===== src/rtl/flash_arb_pkg.sv =====
// flash_arb_pkg: shared types and constants for the flash arbiter.
//   state_e : arbiter FSM states
//   port_e  : requester identity (A = instruction fetch, B = data)
//   WORD_W  : address/data width
package flash_arb_pkg;

  localparam int WORD_W = 32;

  typedef enum logic [1:0] {
    IDLE = 2'd0,
    BUSY = 2'd1,
    RESP = 2'd2
  } state_e;

  typedef enum logic {
    PORT_A = 1'b0,
    PORT_B = 1'b1
  } port_e;

endpackage


===== src/rtl/flash_arb_cache.sv =====
// flash_arb_cache: single-entry read cache (tag, data, valid) with hit compare.
// Only instantiated when FLASH_ARB_CACHE_EN is defined.
// Ports:
//   clk, reset      : clock, async active-low reset (clears valid)
//   fill_en         : load the entry with fill_address/fill_value
//   lookup_address  : address compared against the stored tag
//   hit, hit_value  : entry valid and tag match; stored data
module flash_arb_cache
  import flash_arb_pkg::*;
(
  input  logic              clk,
  input  logic              reset,
  input  logic              fill_en,
  input  logic [WORD_W-1:0] fill_address,
  input  logic [WORD_W-1:0] fill_value,
  input  logic [WORD_W-1:0] lookup_address,
  output logic              hit,
  output logic [WORD_W-1:0] hit_value
);

  logic [WORD_W-1:0] tag_q;
  logic [WORD_W-1:0] data_q;
  logic              valid_q;

  always_ff @(posedge clk or negedge reset) begin
    if (!reset) begin
      tag_q   <= '0;
      data_q  <= '0;
      valid_q <= 1'b0;
    end else if (fill_en) begin
      tag_q   <= fill_address;
      data_q  <= fill_value;
      valid_q <= 1'b1;
    end
  end

  assign hit       = valid_q && (lookup_address == tag_q);
  assign hit_value = data_q;

endmodule


===== src/rtl/flash_arbiter.sv =====
// flash_arbiter: shares the single-port SPI flash controller between the
// instruction-fetch port (A) and the data port (B). Reads are serialised with
// round-robin tie-breaking; writes complete locally since flash is read-only.
// Optional macro FLASH_ARB_CACHE_EN adds a one-entry read cache.
// Ports:
//   clk, reset                : clock, async active-low reset
//   {a,b}_address/sel/read/write_mask/write_value_in : requester inputs
//   {a,b}_read_value_out, {a,b}_ready_out            : requester response
//   flash_address/sel/read/write_mask/write_value_out: flash request
//   flash_read_value_in, flash_ready_in              : flash response
//
// state | meaning
// IDLE  | waiting for a request; arbitration happens here
// BUSY  | flash read in flight, address held stable
// RESP  | one-cycle ready pulse to the granted port
module flash_arbiter
  import flash_arb_pkg::*;
(
  input  logic              clk,
  input  logic              reset,
  input  logic [WORD_W-1:0] a_address_in,
  input  logic              a_sel_in,
  input  logic              a_read_in,
  input  logic [3:0]        a_write_mask_in,
  input  logic [WORD_W-1:0] a_write_value_in,
  output logic [WORD_W-1:0] a_read_value_out,
  output logic              a_ready_out,
  input  logic [WORD_W-1:0] b_address_in,
  input  logic              b_sel_in,
  input  logic              b_read_in,
  input  logic [3:0]        b_write_mask_in,
  input  logic [WORD_W-1:0] b_write_value_in,
  output logic [WORD_W-1:0] b_read_value_out,
  output logic              b_ready_out,
  output logic [WORD_W-1:0] flash_address_out,
  output logic              flash_sel_out,
  output logic              flash_read_out,
  output logic [3:0]        flash_write_mask_out,
  output logic [WORD_W-1:0] flash_write_value_out,
  input  logic [WORD_W-1:0] flash_read_value_in,
  input  logic              flash_ready_in
);

  state_e            state_q, state_d;
  port_e             grant_q, grant_d;
  port_e             last_grant_q, last_grant_d;
  logic [WORD_W-1:0] addr_q, addr_d;
  logic [WORD_W-1:0] data_q, data_d;

  logic              a_req, b_req;
  port_e             pick;
  logic              pick_read;
  logic [WORD_W-1:0] pick_addr;
  logic              cache_hit;
  logic [WORD_W-1:0] cache_value;

  // Write data is meaningless to a read-only flash.
  logic unused_write_value;
  assign unused_write_value = ^{a_write_value_in, b_write_value_in};

  assign a_req = a_sel_in && (a_read_in || (|a_write_mask_in));
  assign b_req = b_sel_in && (b_read_in || (|b_write_mask_in));

  always_comb begin
    pick = PORT_A;
    if (a_req && b_req) begin
      pick = (last_grant_q == PORT_A) ? PORT_B : PORT_A;
    end else if (b_req) begin
      pick = PORT_B;
    end
  end

  // A request with the read strobe set is a read even if write bits are set.
  assign pick_read = (pick == PORT_A) ? a_read_in    : b_read_in;
  assign pick_addr = (pick == PORT_A) ? a_address_in : b_address_in;

`ifdef FLASH_ARB_CACHE_EN
  logic cache_fill;
  assign cache_fill = (state_q == BUSY) && flash_ready_in;

  flash_arb_cache u_cache (
    .clk            (clk),
    .reset          (reset),
    .fill_en        (cache_fill),
    .fill_address   (addr_q),
    .fill_value     (flash_read_value_in),
    .lookup_address (pick_addr),
    .hit            (cache_hit),
    .hit_value      (cache_value)
  );
`else
  assign cache_hit   = 1'b0;
  assign cache_value = '0;
`endif

  always_ff @(posedge clk or negedge reset) begin
    if (!reset) begin
      state_q      <= IDLE;
      grant_q      <= PORT_A;
      last_grant_q <= PORT_B;
      addr_q       <= '0;
      data_q       <= '0;
    end else begin
      state_q      <= state_d;
      grant_q      <= grant_d;
      last_grant_q <= last_grant_d;
      addr_q       <= addr_d;
      data_q       <= data_d;
    end
  end

  always_comb begin
    state_d      = state_q;
    grant_d      = grant_q;
    last_grant_d = last_grant_q;
    addr_d       = addr_q;
    data_d       = data_q;
    case (state_q)
      IDLE: begin
        if (a_req || b_req) begin
          grant_d      = pick;
          last_grant_d = pick;
          if (pick_read && cache_hit) begin
            data_d  = cache_value;
            state_d = RESP;
          end else if (pick_read) begin
            addr_d  = pick_addr;
            state_d = BUSY;
          end else begin
            data_d  = '0;
            state_d = RESP;
          end
        end
      end
      BUSY: begin
        if (flash_ready_in) begin
          data_d  = flash_read_value_in;
          state_d = RESP;
        end
      end
      RESP:    state_d = IDLE;
      default: state_d = IDLE;
    endcase
  end

  // Responses decode registered state only; sel masks a port that walked away.
  assign a_ready_out      = a_sel_in && (state_q == RESP) && (grant_q == PORT_A);
  assign b_ready_out      = b_sel_in && (state_q == RESP) && (grant_q == PORT_B);
  assign a_read_value_out = a_ready_out ? data_q : '0;
  assign b_read_value_out = b_ready_out ? data_q : '0;

  assign flash_sel_out         = (state_q == BUSY);
  assign flash_read_out        = (state_q == BUSY);
  assign flash_address_out     = addr_q;
  assign flash_write_mask_out  = '0;
  assign flash_write_value_out = '0;

endmodule


===== config.mk =====
export PLATFORM = asap7
export DESIGN_NAME = flash_arbiter
export DESIGN_NICKNAME = d
export VERILOG_FILES = /design/src/rtl/flash_arb_pkg.sv /design/src/rtl/flash_arb_cache.sv /design/src/rtl/flash_arbiter.sv
export SDC_FILE = /design/constraint.sdc
export NUM_CORES = 1
export LEC_CHECK = 0
export BUFFER_PORTS_ARGS = -buffer_cell BUFx2_ASAP7_75t_R
export CAP_MARGIN = 20
export CORE_MARGIN = 1
export CORE_UTILIZATION = 48
export CORNER = WC
export DETAILED_ROUTE_END_ITERATION = 10
export PLACE_DENSITY = 0.95
export SETUP_SLACK_MARGIN = 10.0
export SLEW_MARGIN = 0
export SYNTH_ARGS = -nofsm -noshare
export SYNTH_HDL_FRONTEND = slang
export SYNTH_HIERARCHICAL = 1
export SYNTH_MINIMUM_KEEP_SIZE = 0
export SYNTH_SLANG_ARGS = --single-unit
export TNS_END_PERCENT = 30

===== constraint.sdc =====
# times in ps, capacitances in fF
create_clock -name clk -period 850 [get_ports clk]
set_clock_uncertainty 20 [all_clocks]
set_input_delay 42.5 -clock clk [delete_from_list [all_inputs] [get_ports clk]]
set_output_delay 42.5 -clock clk [all_outputs]
set_load 1 [all_outputs]

==> summary.txt, run 1 <==
Top Ports - 311
Clock Tree Root - BUFx4
Tmin final - 541 ps
Port buffer count - 210
Pin count of the biggest net entering global routing - 63
Residual overflow from global routing - 0
Max-cap violations - 0
Violation count after the first detailed-route iteration - 86
Standard cell core area - 124 sq um
Wire length of the first global-routing pass - 2510 microns
Relative slew margins - 0.352
Share of post-route cells with drive strength above 1 - 0.487
Syn_area_per_cell - 0.124 sq um
Number of unique standard cell types used by synthesis - 22
Number of buffers between clock root and the deepest sink - 2
Worst IR drop on VDD - 2480 uV
Latest clock arrival within the worst-skew pair - 89 ps
Wire length per cell after detailed routing - 1.73 microns
Transition time at the pin with the least slew margin - 208 ps
Total standard cell area after synthesis - 61.4 sq um
Number of H-tree levels - 3
Global-route usage over all layers - 0.108
Number of buffers created by CTS - 9
Final HPWL DP - 1070 microns
Quantity of hold-fixing buffers added after cts - 102
Post-route ant nets - 0
Final instance area - 85.1 sq um
Std cell rows - 41
Detailed-route via count - 5469
Die height - 13.3 microns
Data arrival, critical path - 478 ps
Run status - completed
Diode insertion count for antenna repair - 0
Top cell type's share of synthesized area - 0.420
CP Cell Sequence - INVx1 > OR4x1 > BUFx3 > NOR2x1 > BUFx2
Worst Path Max Fanout - 33
Routability Congestion - 0.548
TritonCTS clock tree - built
Number of clock sinks seen by CTS - 68
Total Negative Setup Slacks - 0 ps
Critical path capture point type - output pin
Synth-to-layout area growth - 38.6%
Final Setup Violations - 0
Type of the setup path with the least slack - register to output pin
Delay of the slowest critical-path stage - 119 ps
Power per standard cell area - 4290 nW/um^2
DP Area - 75.8 sq um
Post-synthesis register bit count - 68
Unrepaired setup endpoints after global routing - no
Class of the tightest hold or removal check - input port to async pin
Net count reported at finish - 1000
Yosys warning total - 32
Total die area - 177 sq um
Largest cells by area after synthesis - DFFASRHQNx1 42%, OA21x2 11%, NOR2x1 9.3%
Number of endpoints with negative hold slack in the final report - 0
Worst-path clk slew - 33 ps
Required time of the worst setup path - 788 ps
Final-layout worst hold slack - 14.4 ps
Sequential element share of the synthesized area - 0.420
Fraction of the cycle the final worst path needs - 0.636
Number of cells on the worst reg-to-reg path - 5
Max stage delay cell, worst path - DFFASRHQNx1
Post-synthesis cell type with the largest combined area - DFFASRHQNx1
Standby leakage power - 872 nW
Post-detailed-route DRC marker count - 0
Number of global-route vias before repair - 5170
Number of standard cells after synthesis - 497
Effective utilization at floorplan - 0.494
DIE WIDTH - 13.3 microns
1st-pass router iterations - 4
Maximum achievable frequency - 1850 MHz
Per-cell via count in the routed design - 6.00
Launching element type of the critical path - register
Number of buffers inserted by post-CTS setup repair - 0
Wirelength, routed - 1580 microns
Pins over their slew limit - 0
## cell type report
| class | instances | area [sq um] |
|---|---|---|
| fillers | 619 | 39.2 |
| flip-flops and latches | 68 | 25.8 |
| multi-input cells | 248 | 23.9 |
| repair buffers | 319 | 23.4 |
| tie cells | 104 | 4.55 |
| inverters | 75 | 3.28 |
| well taps | 82 | 2.39 |
| clock buffers | 16 | 1.79 |
## layer usage
metal	routed length [microns]	vias up	share of wire	track usage
M1	-	2085	-	-
M4	263	106	0.17	0.0588
M3	693	525	0.44	0.195
M6	0	0	0	0
M5	95	0	0.060	0.0445
M2	529	2753	0.33	0.240
M7	0	-	0	0
## placed cells by master, fill, tap and decap left out, types with 3 or more instances in the layout
master and instances:
BUFx2 318, TIELOx1 36, AND3x1 3, DFFASRHQNx1 68
OR3x1 33, NAND2x1 37, NOR2x1 65, AO32x1 32
BUFx4 9, INVx1 75, TIEHIx1 68, OA21x2 64
BUFx3 3
## final timing paths
kind,from,to,slack [ps]
setup / recovery,state_q[0],b_read_value_out[10],309
hold / removal,reset,last_grant_q,14
setup reg to reg,state_q[0],data_q[7],332
hold reg to reg,last_grant_q,last_grant_q,68
max in group asynchronous,reset,flash_address_out[11],698
min in group clk,flash_read_value_in[20],data_q[20],16
## cells in the mapped netlist (all sizes together)
library cell,number
BUF,104
INV,75
DFFASRHQN,68
NOR2,65
OA21,64
NAND2,37
OR3,33
AO32,32
AND3,3
AND2,2
AO21,2
OAI21,2
OR4,2
OR5,2
AO221,1
AOI21,1
OA211,1
OA33,1
TIEHI,1
TIELO,1
## power breakdown
group	leakage [nW]	switching [mW]	internal [mW]	total (mW)
sequential	161	0.0319	0.120	0.152
clock	30.4	0.0237	0.0292	0.0529
combinational	681	0.0762	0.0829	0.160
## critical path: cells and delay by family (launching register included)
kind / cells / cell delay [ps]
AND/OR/NAND/NOR: 2 / 78
buffers and inverters: 3 / 167
flip-flops: 1 / 119
## cells by family after synthesis
family          count (synthesis)  synth area share
simple gates                  144             0.207
buf+inv                       179             0.189
compound gates                104             0.183
flops                          68             0.420
other cells                     2           0.00143
## metrics by stage
stage / utilization / total power [mW] / setup slack [ps] / cells
after floorplan: - / 0.295 / 409 / 599
after global placement: 0.610 / 0.303 / 339 / 794
after detailed placement: 0.610 / 0.306 / 333 / 794
after CTS: 0.684 / 0.365 / 324 / 912
after global routing: 0.684 / 0.380 / 290 / 912
final: 0.684 / 0.365 / 309 / 912
## sequential cells by signal (all words and copies together) (netlist names)
| signal | flops |
|---|---|
| state_q | 2 |
| last_grant_q | 1 |
| grant_q | 1 |
| flash_address_out | 32 |
| data_q | 32 |
No activity file was read; power rests on OpenSTA's default activity.
==> run 2: changes to the inputs <==
--- a/config.mk
+++ b/config.mk
@@ -8,7 +8,7 @@
 export BUFFER_PORTS_ARGS = -buffer_cell BUFx2_ASAP7_75t_R
 export CAP_MARGIN = 20
 export CORE_MARGIN = 1
-export CORE_UTILIZATION = 48
+export CORE_UTILIZATION = 45
 export CORNER = WC
 export DETAILED_ROUTE_END_ITERATION = 10
 export PLACE_DENSITY = 0.95
==> constraint.sdc (replaced) <==
# times in ps, capacitances in fF
create_clock -name clk -period 530 [get_ports clk]
set_clock_uncertainty 20 [all_clocks]
set_input_delay 26.5 -clock clk [delete_from_list [all_inputs] [get_ports clk]]
set_output_delay 26.5 -clock clk [all_outputs]
set_load 1 [all_outputs]
==> summary.txt, run 2 (synthesis results as in run 1) <==
Run status - completed (unchanged)
Launching element type of the critical path - register (unchanged)
Fraction of the cycle the final worst path needs - 0.945
Port buffer count - 210 (unchanged)
DIE WIDTH - 13.7 microns (was 13.3 microns)
CP Buf/Inv Count - 2 (was 3)
Final core utilization - 0.670 (was 0.684)
Transition time at the pin with the least slew margin - 175 ps (was 208 ps)
Wire length the detailed router placed on M2 - 459 microns (was 529 microns)
Die height - 13.7 microns (was 13.3 microns)
Per-cell via count in the routed design - 5.91 (was 6.00)
Post-route ant nets - 0 (unchanged)
Most common cell after layout, fill and taps aside - BUFx2 (unchanged)
Tmin final - 501 ps
Standard cell core area - 132 sq um (was 124 sq um)
Total Negative Setup Slacks - 0 ps (unchanged)
Diode insertion count for antenna repair - 0 (unchanged)
Class of the tightest hold or removal check - input port to register (was input port to async pin)
Power per standard cell area - 6980 nW/um^2 (was 4290 nW/um^2)
Critical Path Source - state_q[1] (was state_q[0])
Relative slew margins - 0.452 (was 0.352)
Pin count of the biggest net entering global routing - 49 (was 63)
CP Cell Sequence - OR4x1 > BUFx8 > NOR2x1 > BUFx2 (was INVx1 > OR4x1 > BUFx3 > NOR2x1 > BUFx2)
Wire length of the first global-routing pass - 2540 microns (was 2510 microns)
Clock Tree Root - BUFx4 (unchanged)
Detailed-route via count - 5622 (was 5469)
Latest clock arrival within the worst-skew pair - 88 ps (was 89 ps)
HP Start - flash_read_value_in[2]
Maximum achievable frequency - 2000 MHz
Number of global-route vias before repair - 5487 (was 5170)
Commonest non-fill, non-tap cells in the layout - 351 x BUFx2, 75 x INVx1, 68 x DFFASRHQNx1, 68 x TIEHIx1, 65 x NOR2x1 (was 318 x BUFx2, 75 x INVx1, 68 x DFFASRHQNx1, 68 x TIEHIx1, 65 x NOR2x1)
Worst IR drop on VDD - 2560 uV (was 2480 uV)
Final Setup Violations - 0 (unchanged)
Violation count after the first detailed-route iteration - 209 (was 86)
Share of post-route cells with drive strength above 1 - 0.509 (was 0.487)
Final-layout worst hold slack - 4.82 ps (was 14.4 ps)
Final instance area - 88.2 sq um (was 85.1 sq um)
Worst Path Max Fanout - 29 (was 33)
Number of clock sinks seen by CTS - 68 (unchanged)
Routability Congestion - 0.544 (was 0.548)
Total die area - 187 sq um (was 177 sq um)
Number of buffers created by CTS - 9 (unchanged)
1st-pass router iterations - 4 (unchanged)
Delay of the slowest critical-path stage - 115 ps (was 119 ps)
Wirelength, routed - 1650 microns (was 1580 microns)
Net count reported at finish - 1038 (was 1000)
Post-detailed-route DRC marker count - 0 (unchanged)
Number of buffers between clock root and the deepest sink - 2 (unchanged)
Total M3 wirelength after detailed routing - 827 microns (was 693 microns)
Critical path capture point type - output pin (unchanged)
Wire length per cell after detailed routing - 1.73 microns (about the same)
Worst-path clk slew - 30 ps (was 33 ps)
Final HPWL DP - 1100 microns (was 1070 microns)
Residual overflow from global routing - 0 (unchanged)
Pins over their slew limit - 0 (unchanged)
Unrepaired setup endpoints after global routing - no (unchanged)
Number of endpoints with negative hold slack in the final report - 0 (unchanged)
Required time of the worst setup path - 484 ps (was 788 ps)
TritonCTS clock tree - built (unchanged)
Type of the setup path with the least slack - register to output pin (unchanged)
Standby leakage power - 935 nW (was 872 nW)
Total Power - 0.615 mW (was 0.365 mW)
Std cell rows - 42 (was 41)
Effective utilization at floorplan - 0.466 (was 0.494)
Global-route usage over all layers - 0.106 (was 0.108)
Top Ports - 311 (unchanged)
Source of the worst register-to-register timing path - last_grant_q (was state_q[0])
Detailed-routed wire length on M4 - 202 microns (was 263 microns)
Max-cap violations - 0 (unchanged)
DP Area - 76.2 sq um (was 75.8 sq um)
Cell type group with the largest total delay on the critical path - simple AND/OR/NAND/NOR gates (was buffers and inverters)
Synth-to-layout area growth - 43.6% (was 38.6%)
Data arrival, critical path - 454 ps (was 478 ps)
Max stage delay cell, worst path - DFFASRHQNx1 (unchanged)
Number of H-tree levels - 3 (unchanged)
==> run 2: cell type report <==
type | instances | area (sq um)
inverter | 75 | 3.28
fill | 635 | 43.5
tie | 104 | 4.55
sequential | 68 | 25.8
multi-input combinational | 248 | 23.9
clock buffer | 15 | 1.82
tap | 84 | 2.45
timing repair buffer | 357 | 26.4
==> run 2: stage by stage <==
stage                     instances  worst slack, ps
after floorplan                 599              104
after global placement          798             63.2
after detailed placement        798             60.6
after CTS                       945             24.6
after global routing            951             14.7
final                           951             29.1
==> run 2: where the power goes <==
group          internal [mW]  switching (mW)  total [mW]
registers              0.193          0.0505       0.243
clock network         0.0489          0.0382      0.0871
logic                  0.153           0.131       0.285
==> run 2: final timing paths <==
kind | endpoint | slack (ps) | cells after the start
setup / recovery | b_read_value_out[6] | 29 | 4
min in group asynchronous | last_grant_q | 29 | 6
setup reg to reg | data_q[30] | 42 | 6
hold / removal | data_q[2] | 5 | 4
hold reg to reg | grant_q | 70 | 1
max in group asynchronous | data_q[2] | 391 | 6
==> run 2: what timing repair did <==
item                                    4_1_cts  5_1_grt
endpoints found under the hold margin       112        5
hold buffers                                132        5
endpoints found under the setup margin        0       17
setup buffers                                 0        1
==> run 2: tightest hold or removal path, stage by stage <==
cell and delay (ps):
BUFx2 24, BUFx2 27, BUFx2 26, AO32x1 33
==> run 2: routing by layer <==
layer	share of wire	global-route usage
M2	0.28	0.201
M5	0.097	0.0598
M7	0	0
M3	0.50	0.228
M6	0	0
M4	0.12	0.0331
==> run 3: changes to the inputs <==
--- a/config.mk
+++ b/config.mk
@@ -7,6 +7,7 @@
 export LEC_CHECK = 0
 export BUFFER_PORTS_ARGS = -buffer_cell BUFx2_ASAP7_75t_R
 export CAP_MARGIN = 20
+export CORE_ASPECT_RATIO = 1.5
 export CORE_MARGIN = 1
 export CORE_UTILIZATION = 45
 export CORNER = WC
==> summary.txt, run 3 (synthesis results as in run 1) <==
Die height - 16.3 microns (was 13.7 microns)
Required time of the worst setup path - 484 ps (about the same)
Per-cell via count in the routed design - 5.88 (was 5.91)
Most common cell after layout, fill and taps aside - BUFx2 (unchanged)
Share of post-route cells with drive strength above 1 - 0.510 (was 0.509)
Transition time at the pin with the least slew margin - 170 ps (was 175 ps)
Number of clock sinks seen by CTS - 68 (unchanged)
Post-layout instance count excluding filler cells - 974 (was 951)
Global-route usage over all layers - 0.108 (was 0.106)
Critical path capture point type - output pin (unchanged)
Placed insts - 822 (was 798)
Number of global-route vias before repair - 5461 (was 5487)
Maximum achievable frequency - 2030 MHz (was 2000 MHz)
TritonCTS clock tree - built (unchanged)
Share of total power in the clock network - 0.144 (was 0.142)
Worst Path Max Fanout - 33 (was 29)
Post-route ant nets - 0 (unchanged)
DIE WIDTH - 11.5 microns (was 13.7 microns)
Detailed-route via count - 5723 (was 5622)
1st-pass router iterations - 4 (unchanged)
Wire length per cell after detailed routing - 1.74 microns (was 1.73 microns)
Relative slew margins - 0.469 (was 0.452)
Fraction of the cycle the final worst path needs - 0.930 (was 0.945)
Comb power frac - 0.461 (was 0.463)
Pins over their slew limit - 0 (unchanged)
Wirelength, routed - 1700 microns (was 1650 microns)
Post-detailed-route DRC marker count - 0 (unchanged)
Worst IR drop on VDD - 2280 uV (was 2560 uV)
Wire length of the first global-routing pass - 2630 microns (was 2540 microns)
Net count reported at finish - 1040 (was 1038)
Switching part of the total - 0.361 (was 0.356)
Final Setup Violations - 0 (unchanged)
Diode insertion count for antenna repair - 0 (unchanged)
Run status - completed (unchanged)
Number of H-tree levels - 3 (unchanged)
Pin count of the biggest net entering global routing - 43 (was 49)
Port buffer count - 210 (unchanged)
Type of the setup path with the least slack - register to output pin (unchanged)
Clock Tree Root - BUFx4 (unchanged)
Total Negative Setup Slacks - 0 ps (unchanged)
Top Ports - 311 (unchanged)
Class of the tightest hold or removal check - input port to register (unchanged)
Data arrival, critical path - 446 ps (was 454 ps)
Number of buffers between clock root and the deepest sink - 2 (unchanged)
Routability Congestion - 0.522 (was 0.544)
Latest clock arrival within the worst-skew pair - 88 ps (about the same)
Standby leakage power - 939 nW (was 935 nW)
Standard cell core area - 133 sq um (was 132 sq um)
Register share of total power - 0.394 (was 0.395)
Synth-to-layout area growth - 44.9% (was 43.6%)
Std cell rows - 52 (was 42)
Commonest non-fill, non-tap cells in the layout - 353 x BUFx2, 75 x INVx1, 68 x DFFASRHQNx1, 68 x TIEHIx1, 65 x NOR2x1 (was 351 x BUFx2, 75 x INVx1, 68 x DFFASRHQNx1, 68 x TIEHIx1, 65 x NOR2x1)
Number of buffers created by CTS - 9 (unchanged)
Worst-path clk slew - 33 ps (was 30 ps)
Unrepaired setup endpoints after global routing - no (unchanged)
Effective utilization at floorplan - 0.460 (was 0.466)
Residual overflow from global routing - 0 (unchanged)
Number of endpoints with negative hold slack in the final report - 0 (unchanged)
Power per standard cell area - 6980 nW/um^2 (about the same)
Total die area - 188 sq um (was 187 sq um)
Tmin final - 493 ps (was 501 ps)
Max-cap violations - 0 (unchanged)
Final HPWL DP - 1140 microns (was 1100 microns)
Launching element type of the critical path - register (unchanged)
Violation count after the first detailed-route iteration - 111 (was 209)
Internal Power - 0.395 mW (about the same)
Switching power total - 0.224 mW (was 0.219 mW)
run 3: changes by cell type in the layout (fill, tap and decap cells not counted), sizes merged:
cell / change
BUF: +1
INV: +2
run 3: area by class of cell:
cell class / instances / area, sq um
clock inverter: 2 / 0.160
multi-input combinational: 248 / 23.9
tap: 104 / 3.03
fill: 613 / 44.5
tie: 104 / 4.55
clock buffer: 14 / 1.75
sequential: 68 / 25.8
timing repair buffer: 359 / 26.5
inverter: 75 / 3.28
run 3: metal layers:
layer	vias to the layer above	routed length (microns)	track usage
M1	2165	-	-
M2	2927	515	0.205
M3	500	836	0.228
M4	131	215	0.0440
M5	0	131	0.0527
M6	0	0	0
M7	-	0	0
run 3: timing repair:
item                                   CTS  global route
endpoints found under the hold margin  109             3
setup buffers                            0             0
hold buffers                           133             3
run 3: worst max-delay path, stage by stage, from the launching register on:
cell         delay (ps)
DFFASRHQNx1         110
INVx1                33
OR4x1                57
BUFx5                66
NOR2x1               32
BUFx2                37
run 3: worst paths after layout:
check                                 start                     to  slack, ps  cells past startpoint
hold / removal             a_address_in[24]  flash_address_out[24]          6                      4
hold reg to reg                     grant_q                grant_q         68                      1
setup / recovery                 state_q[0]    b_read_value_out[8]         37                      5
max in group asynchronous             reset  flash_address_out[31]        399                      6
setup reg to reg               last_grant_q             data_q[23]         43                      6
min in group asynchronous             reset           last_grant_q         20                      6
run 3: per-stage QoR:
stage                     hold WS (ps)   util  worst slack, ps  instance area [sq um]  total power [mW]
after floorplan                  -36.3      -              104                   65.8             0.473
after global placement            45.8  0.577             63.3                   77.0             0.490
after detailed placement          46.4  0.577             60.4                   77.0             0.495
after CTS                       0.0444  0.665             41.5                   88.7             0.618
after global routing             0.244  0.666             16.4                   88.9             0.645
final                             6.37  0.666             37.4                   88.9             0.621
run 3: power groups by stage:
stage | clock network, mW | logic (mW) | registers [mW]
detailed placement | 0 | 0.249 | 0.246
global route | 0.0950 | 0.301 | 0.249
global placement | 0 | 0.245 | 0.245
floorplan | 0 | 0.234 | 0.239
CTS | 0.0915 | 0.283 | 0.244
finish | 0.0897 | 0.286 | 0.245
